**src/rtl/dac_con_mc.sv**
```systemverilog
// Multi-channel DAC controller: shared update divider, per-channel raw code
// source (stream / sawtooth / triangle) and first-order error-feedback
// reduction from IN_W to OUT_W bits.

module dac_con_mc_ch #(
  parameter int IN_W  = 12,
  parameter int OUT_W = 8
) (
  input  logic              clk_fast,
  input  logic              rst_n,
  input  logic              tick,
  input  logic [1:0]        mode,
  input  logic [IN_W-1:0]   step,
  input  logic              wr,
  input  logic [IN_W-1:0]   wdata,
  input  logic              clr,
  output logic              pending,
  output logic [IN_W-1:0]   raw,
  output logic [OUT_W-1:0]  dac,
  output logic              underrun
);
  localparam int E = IN_W - OUT_W;
  localparam logic [1:0] M_HOLD = 2'b00, M_STREAM = 2'b01, M_SAW = 2'b10, M_TRI = 2'b11;

  logic [IN_W-1:0]  pend_d;
  logic [E-1:0]     err;
  logic             dir_dn;

  logic [IN_W-1:0]  raw_n;
  logic             dir_n;
  logic             take;
  logic             miss;
  logic [IN_W:0]    sum_up;
  logic [IN_W:0]    sum;
  logic [OUT_W-1:0] dac_n;
  logic [E-1:0]     err_n;

  // Next raw code per mode, then shape the new raw with the carried error.
  always_comb begin
    raw_n  = raw;
    dir_n  = dir_dn;
    take   = 1'b0;
    miss   = 1'b0;
    sum_up = {1'b0, raw} + {1'b0, step};
    case (mode)
      M_STREAM: begin
        if (pending) begin
          raw_n = pend_d;
          take  = 1'b1;
        end else begin
          miss  = 1'b1;
        end
      end
      M_SAW: raw_n = sum_up[IN_W-1:0];
      M_TRI: begin
        if (!dir_dn) begin
          if (sum_up[IN_W]) begin
            raw_n = {IN_W{1'b1}};
            dir_n = 1'b1;
          end else begin
            raw_n = sum_up[IN_W-1:0];
          end
        end else begin
          if (raw < step) begin
            raw_n = '0;
            dir_n = 1'b0;
          end else begin
            raw_n = raw - step;
          end
        end
      end
      default: ;
    endcase
    sum = {1'b0, raw_n} + {{(OUT_W+1){1'b0}}, err};
    if (sum[IN_W]) begin
      dac_n = {OUT_W{1'b1}};
      err_n = '0;
    end else begin
      dac_n = sum[IN_W-1:E];
      err_n = sum[E-1:0];
    end
  end

  // Channel state; an accept only arrives when pending is empty, so it
  // never collides with a same-cycle consume.
  always_ff @(posedge clk_fast) begin
    if (!rst_n) begin
      raw      <= '0;
      dac      <= '0;
      err      <= '0;
      dir_dn   <= 1'b0;
      pending  <= 1'b0;
      pend_d   <= '0;
      underrun <= 1'b0;
    end else begin
      if (tick) begin
        raw    <= raw_n;
        dir_dn <= dir_n;
        dac    <= dac_n;
        err    <= err_n;
      end
      if (wr) begin
        pending <= 1'b1;
        pend_d  <= wdata;
      end else if (tick && take) begin
        pending <= 1'b0;
      end
      if (tick && miss)  underrun <= 1'b1;
      else if (clr)      underrun <= 1'b0;
    end
  end
endmodule

module dac_con_mc #(
  parameter int IN_W  = 12,
  parameter int OUT_W = 8,
  parameter int NCH   = 2,
  parameter int DIV_W = 8,
  parameter int CH_W  = (NCH > 1) ? $clog2(NCH) : 1
) (
  input  logic                  clk_fast,
  input  logic                  rst_n,
  input  logic [2*NCH-1:0]      mode,
  input  logic [DIV_W-1:0]      div,
  input  logic [IN_W-1:0]       step,
  input  logic [IN_W-1:0]       s_data,
  input  logic [CH_W-1:0]       s_ch,
  input  logic                  s_valid,
  output logic                  s_ready,
  input  logic                  clr_underrun,
  output logic                  dac_tick,
  output logic [OUT_W*NCH-1:0]  dac_out,
  output logic [IN_W*NCH-1:0]   raw_out,
  output logic [NCH-1:0]        underrun
);
  logic [DIV_W-1:0] cnt;
  logic             tick;
  logic [NCH-1:0]   pending;
  logic [NCH-1:0]   wr;
  logic             pend_sel;

  // >= rather than == so lowering div below cnt ticks on the next cycle.
  assign tick = (cnt >= div);

  // Update-period divider and registered tick strobe.
  always_ff @(posedge clk_fast) begin
    if (!rst_n) begin
      cnt      <= '0;
      dac_tick <= 1'b0;
    end else begin
      cnt      <= tick ? '0 : cnt + 1'b1;
      dac_tick <= tick;
    end
  end

  // Ready follows the addressed channel's pending bit; out-of-range
  // channel indices are never ready.
  always_comb begin
    pend_sel = 1'b1;
    for (int k = 0; k < NCH; k++)
      if (s_ch == CH_W'(k)) pend_sel = pending[k];
    s_ready = rst_n && !pend_sel;
    for (int k = 0; k < NCH; k++)
      wr[k] = s_valid && s_ready && (s_ch == CH_W'(k));
  end

  for (genvar k = 0; k < NCH; k++) begin : g_ch
    dac_con_mc_ch #(.IN_W(IN_W), .OUT_W(OUT_W)) u_ch (
      .clk_fast (clk_fast),
      .rst_n    (rst_n),
      .tick     (tick),
      .mode     (mode[2*k +: 2]),
      .step     (step),
      .wr       (wr[k]),
      .wdata    (s_data),
      .clr      (clr_underrun),
      .pending  (pending[k]),
      .raw      (raw_out[IN_W*k +: IN_W]),
      .dac      (dac_out[OUT_W*k +: OUT_W]),
      .underrun (underrun[k])
    );
  end
endmodule

```
**config.mk**
```make
export PLATFORM = asap7
export DESIGN_NAME = dac_con_mc
export DESIGN_NICKNAME = d
export VERILOG_FILES = /design/src/rtl/dac_con_mc.sv
export SDC_FILE = /design/constraint.sdc
export NUM_CORES = 1
export LEC_CHECK = 0
export BUFFER_PORTS_ARGS = -buffer_cell BUFx4_ASAP7_75t_R
export CORE_ASPECT_RATIO = 0.75
export CORE_UTILIZATION = 52
export CORNER = BC
export CTS_CLUSTER_SIZE = 12
export DETAILED_ROUTE_END_ITERATION = 7
export PLACE_DENSITY_LB_ADDON = 0.25
export SYNTH_ARGS = -nofsm -noshare
export SYNTH_HDL_FRONTEND = slang
export SYNTH_SLANG_ARGS = --single-unit
```
**constraint.sdc**
```tcl
# times in ps, capacitances in fF
create_clock -name clk_fast -period 420 [get_ports clk_fast]
set_input_delay 63 -clock clk_fast [delete_from_list [all_inputs] [get_ports clk_fast]]
set_output_delay 63 -clock clk_fast [all_outputs]
set_load 1 [all_outputs]
```
### After elaboration in Yosys (flattened, before gate mapping)

Index checks and enable logic that the tools add are counted.

| operators by class | value |
|---|---|
| muxes and demuxes | 36 |
| equal/unequal tests | 6 |
| $lt $le $gt $ge | 3 |
| add/sub/neg operators | 7 |
| bitwise logic cells | 2 |
| reductions and logical operators | 16 |

Operator list:

| operator | number |
|---|---|
| 12-bit 2-to-1 mux | 8 |
| 12-bit one-hot mux with 3 select lines | 2 |
| 12-bit by 12-bit adder with 13-bit output | 2 |
| 12-bit by 4-bit adder with 13-bit output | 2 |
| 12-bit < comparator | 2 |
| 12-bit subtractor | 2 |
| 1-bit 2-to-1 mux | 22 |
| 8-bit 2-to-1 mux | 2 |
| 8-bit by 1-bit adder with 8-bit output, second input constant | 1 |
| 2-bit == test, second input constant | 4 |
| 8-bit >= comparator | 1 |
| 1-bit logical AND | 8 |
| 4-bit 2-to-1 mux | 2 |
| 2-bit nonzero test | 4 |
| 2-bit by 1-bit == test with 1-bit output, second input constant | 2 |
| 2-bit AND reduction | 2 |
| 1-bit NOT | 2 |
| 2-bit OR reduction | 1 |
| 1-bit logical NOT | 1 |

| storage, ports and cells | value |
|---|---|
| logic and storage cells | 86 |
| flip-flop bits (word level) | 87 |

### Depth between registers and ports, before layout

Gate-level depths: netlist (run 1).

| depth | value |
|---|---|
| word-level depth | 6 |
| mapped depth | 16 |
| mapped depth without buffers | 16 |

### By module

From an unflattened synthesis (run 1), not the netlist that was laid out.

| second synthesis, totals | value |
|---|---|
| cells, all modules | 1106 |
| area, all modules | 130.914 um^2 |

Modules (own cells, without submodules):

| module | area each (um^2) | seq. area each (um^2) | cells each | instances |
|---|---|---|---|---|
| dac_con_mc_ch (g_ch[0].u_ch) | 61.673 | 11.372 | 524 | 1 |
| dac_con_mc_ch (g_ch[1].u_ch) | 61.586 | 11.372 | 525 | 1 |
| dac_con_mc | 7.654 | 2.624 | 57 | 1 |

### Least setup slack after synthesis (run 1)

Ideal clock, no wire load.

| timing path | value |
|---|---|
| path kind | in2reg |
| from | input port step[0] |
| to | register g_ch[1].u_ch.err[3] |
| data required time | 412.5 ps |
| cell stages on the path | 14 |
| library setup time | 7.5 ps |
| path buffers | 1 |
| arrival | 406.2 ps |
| setup slack | 6.3 ps |
| cells stage by stage | BUFx2 -> AND2x2 -> FAx1 -> INVx1 -> MAJx2 -> OAI21x1 -> AO211x2 -> AND4x2 -> AOI221x1 -> MAJx2 -> OA31x2 -> OR5x1 -> OA211x2 -> OA22x2 |

| on the way | value |
|---|---|
| longest elaborated chain between the ends | 6 |
| elaborated cells between the ends (all ways) | 9 |
| those cells by class | add/sub: 3; order compare: 1; mux: 5 |

Ends and longest elaborated chain:

| what | RTL line | RTL |
|---|---|---|
| start, declared | 125 | `input logic [IN_W-1:0] step,` |
| 12-bit by 12-bit adder with 13-bit output (tied with other cells) | 44 | `sum_up = {1'b0, raw} + {1'b0, step};` |
| 12-bit 2-to-1 mux, on equally long branches | 57, 64 |  |
| 12-bit 2-to-1 mux | 56 | `if (!dir_dn) begin` |
| 12-bit one-hot mux with 3 select lines (*) | 45 | `case (mode)` |
| 12-bit by 4-bit adder with 13-bit output (*) | 74 | `sum = {1'b0, raw_n} + {{(OUT_W+1){1'b0}}, err};` |
| 4-bit 2-to-1 mux (*) | 75 | `if (sum[IN_W]) begin` |
| end signal, assigned | 100 | `err <= err_n;` |
| end, declared | 26 | `logic [E-1:0] err;` |

Every way passes the cells marked *; elsewhere a longest branch is shown, timed or not.
A chain may end at the register's enable or synchronous reset.

### Worst setup path after layout (run 1)

| timing path | value |
|---|---|
| from | register g_ch[1].u_ch.raw[0] |
| to | register g_ch[1].u_ch.dac[2] |

| on the way | value |
|---|---|
| longest elaborated chain between the ends | 6 |
| elaborated cells between the ends (all ways) | 10 |
| those cells by class | add/sub: 3; order compare: 1; mux: 6 |

Ends and longest elaborated chain:

| what | RTL line | RTL |
|---|---|---|
| start, declared | 18 | `output logic [IN_W-1:0] raw,` |
| start signal, assigned | 97 | `raw <= raw_n;` |
| 12-bit by 12-bit adder with 13-bit output (tied with other cells) | 44 |  |
| 12-bit 2-to-1 mux, on equally long branches | 57, 64 |  |
| 12-bit 2-to-1 mux | 56 |  |
| 12-bit one-hot mux with 3 select lines (*) | 45 |  |
| 12-bit by 4-bit adder with 13-bit output (*) | 74 |  |
| 8-bit 2-to-1 mux (*) | 75 |  |
| end signal, assigned | 99 | `dac <= dac_n;` |
| end, declared | 19 | `output logic [OUT_W-1:0] dac,` |

Marked as above.

==> impl_metrics.csv, run 1 <==
group,metric,value,unit
synthesis,yosys-top-cells-count,"NAND2x1 (107), DFFHQNx1 (87), INVx1 (79)",
worst_setup_path,critPathRequiredTime,463,ps
sta,fin_worst_skew,4.58,ps
power,p_leak,95.5,nW
placed_design,numPortBuffers,84,
layout,layout-drive-gt1-share,46.5,%
routing,drcViolationCount,0,
sta,fin_crit,388,ps
sta,slew_violations,0,
synthesis,yosys-top-cells-area,"DFFHQNx1 (21%), NAND2x1 (7.8%), XNOR2x2 (6.1%)",
cts,clock_latency,51,ps
synthesis,ys.flop_type,"DFFHQNx1",
global_route,grt_util_all_layers,12.1,%
cts,post_cts_resized,0,
synthesis,postSynthAreaPerCell,0.122,µm²
sta,finalSetupViolCount,0,
sta,slew_headroom,51.4,%
worst_setup_path,crit_arrival,430,ps
cts,cts_setup_buffers,0,
worst_setup_path,cp_top_family,"compound AO/OA/AOI/OAI gates",
cts,numClockSinks,87,
worst_setup_path,r2r-start,"g_ch[1].u_ch.raw[0]",
synthesis,yosys.area.top_type,"DFFHQNx1",
cts,numCtsBuffers,9,
layout,num_antenna_cells,0,
floorplanning,rows,48,
floorplanning,dieHeight,15.2,µm
cts,path_clk_slew,20,ps
worst_setup_path,r2r_slack,32,ps
floorplanning,design.core.area,227,µm²
routing,first_pass_iters,4,
layout,n_fill_cell,1263,
worst_setup_path,reg2reg_to,"g_ch[1].u_ch.dac[2]",
worst_setup_path,end_kind,"flip-flop",
floorplanning,io_pins,85,
run_status,status,"finished clean",
global_route,grt_pass1_vias,8224,
floorplanning,die_x,19.6,µm
worst_setup_path,cp_max_fo,9,
synthesis,yosysMostFrequentCell,"NAND2x1",
synthesis,synth_comb_area_leader,"compound AO/OA/AOI/OAI gates",
synthesis,syn_nets,1039,
synthesis,yosysTopAreaCellShare,21.1,%
power,powerDensity,6100,mW/mm²
cts,ctsHtreeMaxLevel,3,
synthesis,synth_cell_types,51,
worst_setup_path,cp_num_buf_inv,3,
routing,wl,2.96,mm
worst_setup_path,cp_cell_sequence,"INVx1 -> NAND2x1 -> FAx1 -> INVx1 -> FAx1 -> INVx1 -> MAJx2 -> AO211x2 -> OA211x2 -> OA21x2 -> XNOR2x2 -> OA21x2 -> OA222x2 -> NAND2x1 -> AND3x1 -> AO221x1",
worst_setup_path,slowest_delay,49,ps
placed_design,finalWeightedCongestion,0.586,
sta,setup_tns,0,ps
worst_setup_path,cp-start-kind,"flip-flop",
synthesis,synth-compound-area-share,33.1,%
sta,worst_slack,32.4,ps
sta,max_freq,2.58,GHz
sta,finalCritPeriodShare,92.3,%
cts,cts_tree,"built",
power,worst_ir_drop_vdd,2.77,mV
sta,max_slew.worst_pin.slew,156,ps
synthesis,netlist_instances,991,
synthesis,synthArstFlopShare,0,%
layout,fin_nets,1099,
synthesis,yosysSeqAreaShare,21.1,%
floorplanning,fp.dieArea,297,µm²
routing,vias,9718,
routing,wire_per_inst,2.57,µm
placed_design,place_hpwl,2.30,mm
sta,rsz0062_at_grt,"false",
worst_setup_path,reg2regPathDepth,16,
layout,area_growth,8.85,%
synthesis,synth_fa_ha_area_share,5.87,%
global_route,grt_max_degree,64,
synthesis,synth-simple-area-share,22.7,%
synthesis,synthXorXnorAreaFrac,9.38,%
cts,cts_buffer_depth,2,
min_path,hp-class,"in2reg",
worst_setup_path,cpMaxStageDelayCell,"DFFHQNx1",
synthesis,ys_ff_latch,87,
routing,avgViaCountPerCell,8.44,
synthesis,yosys_warnings,1,
cts,postCtsHoldBufs,0,
sta,final_hold_viol_count,0,
placed_design,dpl_worst_slack,-2.15,ps
job,maxCapViolations,0,
layout,multi_input_area,85.6,µm²
routing,antenna_left,0,
layout,regArea,25.4,µm²
cts,root_buffer,"BUFx4",
synthesis,synthesis.area,120,µm²
routing,drt_iter0_markers,246,
global_route,grt_pass1_wl,4.52,mm
min_path,min_from,"rst_n",
worst_setup_path,worstSetupPathType,"reg2reg",
worst_setup_path,cp_common_cell,"INVx1",
min_path,holdPathStages,2,
min_path,min_to,"g_ch[1].u_ch.underrun",
floorplanning,initial_utilization,53.1,%
global_route,grt_overflow,0,
routing by layer:
metal	share of wire [%]	track usage, %	wire, µm
M6	0	0	0
M2	42	32.9	1240
M3	41	20.5	1220
M5	1.4	1.66	42
M4	15	3.84	458
M7	0	0	0
where the power goes:
part           internal (mW)  total, mW  switching, mW  leakage [nW]
Clock                  0.127      0.252          0.125          1.96
Combinational          0.107      0.218          0.111          79.3
Sequential             0.321      0.329        0.00773          14.3
Total                  0.555      0.799          0.244          95.5
per-stage QoR:
stage	cells	total power, mW	hold slack (ps)	utilization [%]	cell area, µm²
after floorplan	991	0.520	34.4	-	120
final	1152	0.799	34.0	57.8	131
after global routing	1152	0.818	31.3	57.8	131
after detailed placement	1136	0.558	35.8	56.8	129
after global placement	1136	0.557	35.7	56.8	129
after CTS	1152	0.799	32.3	57.8	131
kinds of logic (layout without fill, tap and decap cells):
| logic type | after synthesis | count (layout) |
|---|---|---|
| adders and majority gates | 50 | 50 |
| DFF | 87 | 87 |
| xor gates and xnor gates | 70 | 70 |
| and+or+nand+nor | 302 | 302 |
| buffers and inverters | 149 | 214 |
| AOI/OAI and AO/OA | 333 | 333 |
worst max path at each step:
| stage | from | end | slack [ps] | cells past startpoint |
|---|---|---|---|---|
| after global placement | step[0] | g_ch[0].u_ch.dac[6] | 3 | 16 |
| after detailed placement | step[0] | g_ch[0].u_ch.dac[6] | -2 | 16 |
| final | g_ch[1].u_ch.raw[0] | g_ch[1].u_ch.dac[2] | 32 | 16 |
| after global routing | g_ch[1].u_ch.raw[0] | g_ch[1].u_ch.dac[2] | 18 | 16 |
| after floorplan | step[0] | g_ch[1].u_ch.err[3] | 6 | 14 |
| after CTS | g_ch[1].u_ch.raw[0] | g_ch[1].u_ch.dac[2] | 34 | 16 |
worst register-to-register path, stage delays in order, from the launching register on:
cell      delay (ps)
DFFHQNx1          49
INVx1             19
NAND2x1           20
FAx1              23
INVx1             15
FAx1              22
INVx1             14
MAJx2             23
AO211x2           25
OA211x2           21
OA21x2            16
XNOR2x2           25
OA21x2            17
OA222x2           23
NAND2x1           27
AND3x1            26
AO221x1           16
state kept, by name, indices dropped and copies added (netlist names):
| register | count |
|---|---|
| g_ch.u_ch.underrun | 2 |
| g_ch.u_ch.err | 8 |
| cnt | 8 |
| g_ch.u_ch.pending | 2 |
| g_ch.u_ch.raw | 24 |
| g_ch.u_ch.pend_d | 24 |
| g_ch.u_ch.dac | 16 |
| g_ch.u_ch.dir_dn | 2 |
| dac_tick | 1 |
layout by cell type (no fill, tap or decap), types with 5 or more instances in the layout:
cell and n:
AND2x2 68, AND3x1 35, AND4x1 6, AO211x2 5, AO21x1 73, AO221x1 20
AO22x1 12, AO31x2 5, AO32x1 20, AOI211x1 7, AOI21x1 18, AOI221x1 6
AOI22x1 9, BUFx3 27, BUFx4 93, DFFHQNx1 87, FAx1 7, INVx1 79
INVx2 6, MAJx2 43, NAND2x1 107, NOR2x1 14, OA211x2 53, OA21x2 55
OA22x2 7, OAI21x1 30, OR2x2 37, OR3x1 17, OR4x1 5, XNOR2x2 46
XOR2x2 19
layout make-up:
type	instances	area share (%)
clock inverters	3	0.256
inverters	85	2.90
well taps	96	2.14
flip-flops and latches	87	19.4
repair buffers	113	8.56
clock buffers	13	1.48
multi-input cells	755	65.3
Note: power is estimated with default switching activity, not from simulation.
==> run 2, diff against run 1 <==
RECOVER_POWER = 50   (was not set)
==> run 2 against run 1 <==
First-iteration DRC count is 6.9% higher. Worst hold slack worse by 0.62 ps. Clock-buffer cell count stayed put. Clock power hardly changed.
==> impl_metrics.csv, run 2 (synthesized netlist as in run 1, its figures left out) <==
group,metric,value,unit
sta,max_freq,2.57,GHz
floorplanning,fp.dieArea,297,µm²
sta,rsz0062_at_grt,"false",
cts,numClockSinks,87,
routing,vias,9703,
placed_design,place_hpwl,2.30,mm
routing,antenna_left,0,
run_status,status,"finished clean",
routing,drcViolationCount,0,
global_route,grt_overflow,0,
floorplanning,die_x,19.6,µm
cts,post_cts_resized,0,
placed_design,dpl_worst_slack,-2.15,ps
routing,wl_m4,461,µm
worst_setup_path,cp_num_buf_inv,3,
floorplanning,rows,48,
job,maxCapViolations,0,
worst_setup_path,critPathRequiredTime,463,ps
global_route,grt_max_degree,64,
sta,slew_violations,0,
worst_setup_path,cp_top_family,"compound AO/OA/AOI/OAI gates",
worst_setup_path,worstSetupPathType,"reg2reg",
routing,m2Wirelength,1.24,mm
cts,clock_latency,52,ps
routing,wl,2.97,mm
power,power,799,µW
cts,cts_buffer_depth,2,
worst_setup_path,cp_common_cell,"INVx1",
sta,max_slew.worst_pin.slew,166,ps
sta,worst_slack,31.4,ps
worst_setup_path,cp_max_fo,9,
worst_setup_path,crit_arrival,431,ps
layout,layout-drive-gt1-share,46.0,%
global_route,grt_pass1_vias,8224,
cts,postCtsHoldBufs,0,
routing,avgViaCountPerCell,8.42,
power,p_leak,95.3,nW
min_path,hp-class,"in2reg",
worst_setup_path,cpMaxStageDelayCell,"DFFHQNx1",
sta,slew_headroom,48.0,%
cts,ctsHtreeMaxLevel,3,
power,powerDensity,6100,mW/mm²
routing,first_pass_iters,4,
layout,fin_nets,1099,
worst_setup_path,slowest_delay,49,ps
worst_setup_path,cp-start-kind,"flip-flop",
floorplanning,design.core.area,227,µm²
floorplanning,io_pins,85,
power,worst_ir_drop_vdd,2.77,mV
floorplanning,initial_utilization,53.1,%
sta,finalCritPeriodShare,92.5,%
placed_design,numPortBuffers,84,
sta,final_hold_viol_count,0,
layout,area_growth,8.74,%
sta,fin_crit,389,ps
cts,path_clk_slew,20,ps
layout,final_common_cell,"NAND2x1",
placed_design,finalWeightedCongestion,0.586,
layout,final_cell_mix,"NAND2x1 (107), BUFx4 (93), DFFHQNx1 (87), INVx1 (84), AO21x1 (73)",
worst_setup_path,cp_cell_sequence,"INVx1 -> NAND2x1 -> FAx1 -> INVx1 -> FAx1 -> INVx1 -> MAJx2 -> AO211x2 -> OA211x2 -> OA21x2 -> XNOR2x2 -> OA21x2 -> OA222x2 -> NAND2x1 -> AND3x1 -> AO221x1",
sta,fin_worst_skew,4.53,ps
cts,cts_setup_buffers,0,
layout,num_antenna_cells,0,
routing,m3_wirelength,1.23,mm
global_route,grt_pass1_wl,4.52,mm
routing,wire_per_inst,2.58,µm
cts,numCtsBuffers,9,
cts,root_buffer,"BUFx4",
global_route,grt_util_all_layers,12.1,%
routing,drt_iter0_markers,263,
layout,top_regs,"g_ch.u_ch.pend_d x24, g_ch.u_ch.raw x24, g_ch.u_ch.dac x16",
cts,cts_tree,"built",
sta,finalSetupViolCount,0,
floorplanning,dieHeight,15.2,µm
worst_setup_path,end_kind,"flip-flop",
## run 2: worst paths after layout
kind                                           from  cells after the start               endpoint  slack [ps]
worst min-delay path                          rst_n                      2  g_ch[1].u_ch.underrun          33
worst max-delay path            g_ch[1].u_ch.raw[0]                     16    g_ch[1].u_ch.dac[2]          31
worst min register to register  g_ch[1].u_ch.dac[0]                      1    g_ch[1].u_ch.dac[0]          36
worst max register to register  g_ch[1].u_ch.raw[0]                     16    g_ch[1].u_ch.dac[2]          31
## run 2: final cells by class
class / count / area, µm²
Multi-Input combinational cell: 755 / 85.6
Inverter: 85 / 3.73
Sequential cell: 87 / 25.4
Tap cell: 96 / 2.80
Clock buffer: 13 / 1.94
Clock inverter: 3 / 0.335
Fill cell: 1268 / 95.8
Timing Repair Buffer: 113 / 11.2
## run 2: layer usage
metal	share of wire, %	track usage (%)
M2	42	32.9
M3	41	20.5
M4	16	3.84
M5	1.4	1.66
M6	0	0
M7	0	0
## run 2: where the power goes
group | switching (mW) | internal, mW
sequential | 0.00771 | 0.321
combinational | 0.111 | 0.107
clock | 0.125 | 0.127
total | 0.244 | 0.555
## run 2: metrics by stage
| stage | hold slack, ps | std cells | util (%) | setup TNS, ps | cell area, µm² |
|---|---|---|---|---|---|
| floorplan | 34.4 | 991 | - | 0 | 120 |
| global placement | 35.7 | 1136 | 56.8 | 0 | 129 |
| detailed placement | 35.8 | 1136 | 56.8 | -2.15 | 129 |
| CTS | 32.3 | 1152 | 57.8 | 0 | 131 |
| global route | 31.2 | 1152 | 57.8 | 0 | 131 |
| finish | 33.4 | 1152 | 57.8 | 0 | 131 |
==> run 3, diff against run 2 <==
CELL_PAD_IN_SITES_DETAIL_PLACEMENT = 1   (was not set)
CELL_PAD_IN_SITES_GLOBAL_PLACEMENT = 2   (was not set)
CORE_UTILIZATION = 36   (was 52)
==> run 3 against run 2 <==
Power up 2.0%. Non-clock buffer count up 9. Combinational power up 2%. Sequential cell count stayed put. Sequential power about the same. Critical endpoint is now g_ch[0].u_ch.err[3]. Largest power group unchanged. Highest routed layer unchanged.
==> impl_metrics.csv, run 3 (synthesized netlist as in run 1, its figures left out) <==
group,metric,value,unit
job,maxCapViolations,0,
floorplanning,fp.dieArea,412,µm²
layout,n_fill_cell,2054,
layout,fin_nets,1108,
sta,rsz0062_at_grt,"false",
cts,root_buffer,"BUFx4",
worst_setup_path,crit_arrival,446,ps
floorplanning,dieHeight,17.8,µm
worst_setup_path,cp.depth,15,
layout,final_cell_mix,"NAND2x1 (107), BUFx4 (93), DFFHQNx1 (87), INVx1 (84), AO21x1 (73)",
routing,first_pass_iters,4,
worst_setup_path,reg2regPathDepth,15,
placed_design,finalWeightedCongestion,0.596,
worst_setup_path,r2r_slack,20,ps
layout,layout-drive-gt1-share,46.5,%
routing,drcViolationCount,0,
floorplanning,design.core.area,330,µm²
worst_setup_path,cp_num_buf_inv,3,
layout,regArea,25.4,µm²
sta,fin_crit,400,ps
global_route,grt_pass1_wl,5.17,mm
sta,slew_violations,0,
worst_setup_path,slowest_delay,54,ps
sta,finalSetupViolCount,0,
worst_setup_path,cp_common_cell,"MAJx2",
routing,wire_per_inst,2.98,µm
power,worst_ir_drop_vdd,2.22,mV
cts,cts_tree,"built",
layout,area_growth,9.89,%
min_path,hp-class,"in2reg",
floorplanning,initial_utilization,36.5,%
placed_design,numPortBuffers,84,
worst_setup_path,cp_cell_sequence,"INVx1 -> AND2x2 -> FAx1 -> INVx1 -> MAJx2 -> MAJx2 -> AO33x2 -> AO221x1 -> AO32x1 -> MAJx2 -> AO31x2 -> AND3x2 -> BUFx3 -> AOI211x1 -> OA22x2",
routing,vias,9570,
worst_setup_path,cpMaxStageDelayCell,"DFFHQNx1",
worst_setup_path,critPathRequiredTime,466,ps
worst_setup_path,r2r-start,"g_ch[0].u_ch.raw[0]",
worst_setup_path,end_kind,"flip-flop",
sta,fin_worst_skew,3.77,ps
sta,max_freq,2.50,GHz
global_route,grt_overflow,0,
power,p_leak,96.0,nW
routing,antenna_left,0,
floorplanning,io_pins,85,
power,power,815,µW
routing,wl,3.52,mm
sta,finalCritPeriodShare,95.2,%
global_route,grt_util_all_layers,10.2,%
routing,avgViaCountPerCell,8.10,
cts,numCtsBuffers,9,
floorplanning,rows,58,
cts,postCtsHoldBufs,0,
routing,drt_iter0_markers,242,
run_status,status,"finished clean",
worst_setup_path,crit_path_end,"g_ch[0].u_ch.err[3]",
cts,cts_buffer_depth,2,
cts,path_clk_slew,22,ps
cts,cts_setup_buffers,0,
layout,final_common_cell,"NAND2x1",
sta,max_slew.worst_pin.slew,157,ps
placed_design,place_hpwl,2.78,mm
layout,num_antenna_cells,0,
sta,slew_headroom,51.0,%
cts,clock_latency,53,ps
sta,final_hold_viol_count,0,
worst_setup_path,reg2reg_to,"g_ch[0].u_ch.err[3]",
worst_setup_path,crit_start,"g_ch[0].u_ch.raw[0]",
cts,numClockSinks,87,
layout,top_regs,"g_ch.u_ch.pend_d x24, g_ch.u_ch.raw x24, g_ch.u_ch.dac x16",
layout,multi_input_area,85.6,µm²
global_route,grt_pass1_vias,8435,
global_route,grt_max_degree,47,
floorplanning,die_x,23.1,µm
worst_setup_path,cp-start-kind,"flip-flop",
power,powerDensity,6160,mW/mm²
worst_setup_path,cp_top_family,"compound AO/OA/AOI/OAI gates",
cts,ctsHtreeMaxLevel,3,
sta,setup_tns,0,ps
worst_setup_path,cp_max_fo,6,
worst_setup_path,worstSetupPathType,"reg2reg",
cts,post_cts_resized,0,
-- run 3: cell types whose count changed in the layout (fill, tap and decap cells not counted) --
cell,before,now
BUFx3,23,33
BUFx24,1,2
INVx6,2,1
BUFx4f,1,2
INVx5,1,2
BUFx6f,2,1
BUFx12,2,0
-- run 3: metrics by stage --
step,cell area (µm²),utilization [%],hold WS (ps),std cells,setup WS (ps)
floorplan,120,-,34.4,991,6.31
global placement,130,39.5,35.7,1165,3.73
detailed placement,130,39.5,36.8,1165,0.290
CTS,132,40.2,30.0,1181,24.4
global route,132,40.1,29.8,1181,10.4
finish,132,40.1,33.7,1181,20.0
-- run 3: worst register-to-register path, stage by stage, from the launching register on --
cell,delay [ps]
DFFHQNx1,54
INVx1,18
AND2x2,23
FAx1,17
INVx1,17
MAJx2,23
MAJx2,21
AO33x2,32
AO221x1,32
AO32x1,39
MAJx2,29
AO31x2,21
AND3x2,20
BUFx3,17
AOI211x1,11
OA22x2,19
-- run 3: area by class of cell --
| type | instances | area share (%) |
|---|---|---|
| Multi-Input combinational cell | 755 | 64.7 |
| Sequential cell | 87 | 19.2 |
| Timing Repair Buffer | 122 | 8.99 |
| Inverter | 85 | 2.82 |
| Tap cell | 116 | 2.56 |
| Clock buffer | 13 | 1.53 |
| Clock inverter | 3 | 0.242 |
-- run 3: worst min-delay path by stage --
stage,endpoint,start,depth (start not counted)
after floorplan,g_ch[1].u_ch.dac[0],g_ch[1].u_ch.dac[0],1
after global placement,g_ch[1].u_ch.dac[0],g_ch[1].u_ch.dac[0],1
after detailed placement,g_ch[1].u_ch.dac[0],g_ch[1].u_ch.dac[0],1
after CTS,g_ch[0].u_ch.underrun,clr_underrun,3
after global routing,g_ch[0].u_ch.underrun,clr_underrun,3
final,g_ch[0].u_ch.underrun,clr_underrun,3
-- run 3: per-layer routing --
| layer | up-vias | GRT usage (%) | wire, µm |
|---|---|---|---|
| M7 | - | 0 | 0 |
| M6 | 0 | 0 | 0 |
| M5 | 0 | 1.66 | 51 |
| M4 | 59 | 3.75 | 345 |
| M3 | 455 | 16.6 | 1410 |
| M2 | 5436 | 28.5 | 1710 |
| M1 | 3620 | - | - |
-- run 3: where the power goes --
part | internal, mW | switching [mW] | leakage [nW]
registers | 0.321 | 0.00840 | 14.3
logic | 0.109 | 0.114 | 79.6
clock network | 0.132 | 0.131 | 2.03
total | 0.561 | 0.253 | 96.0
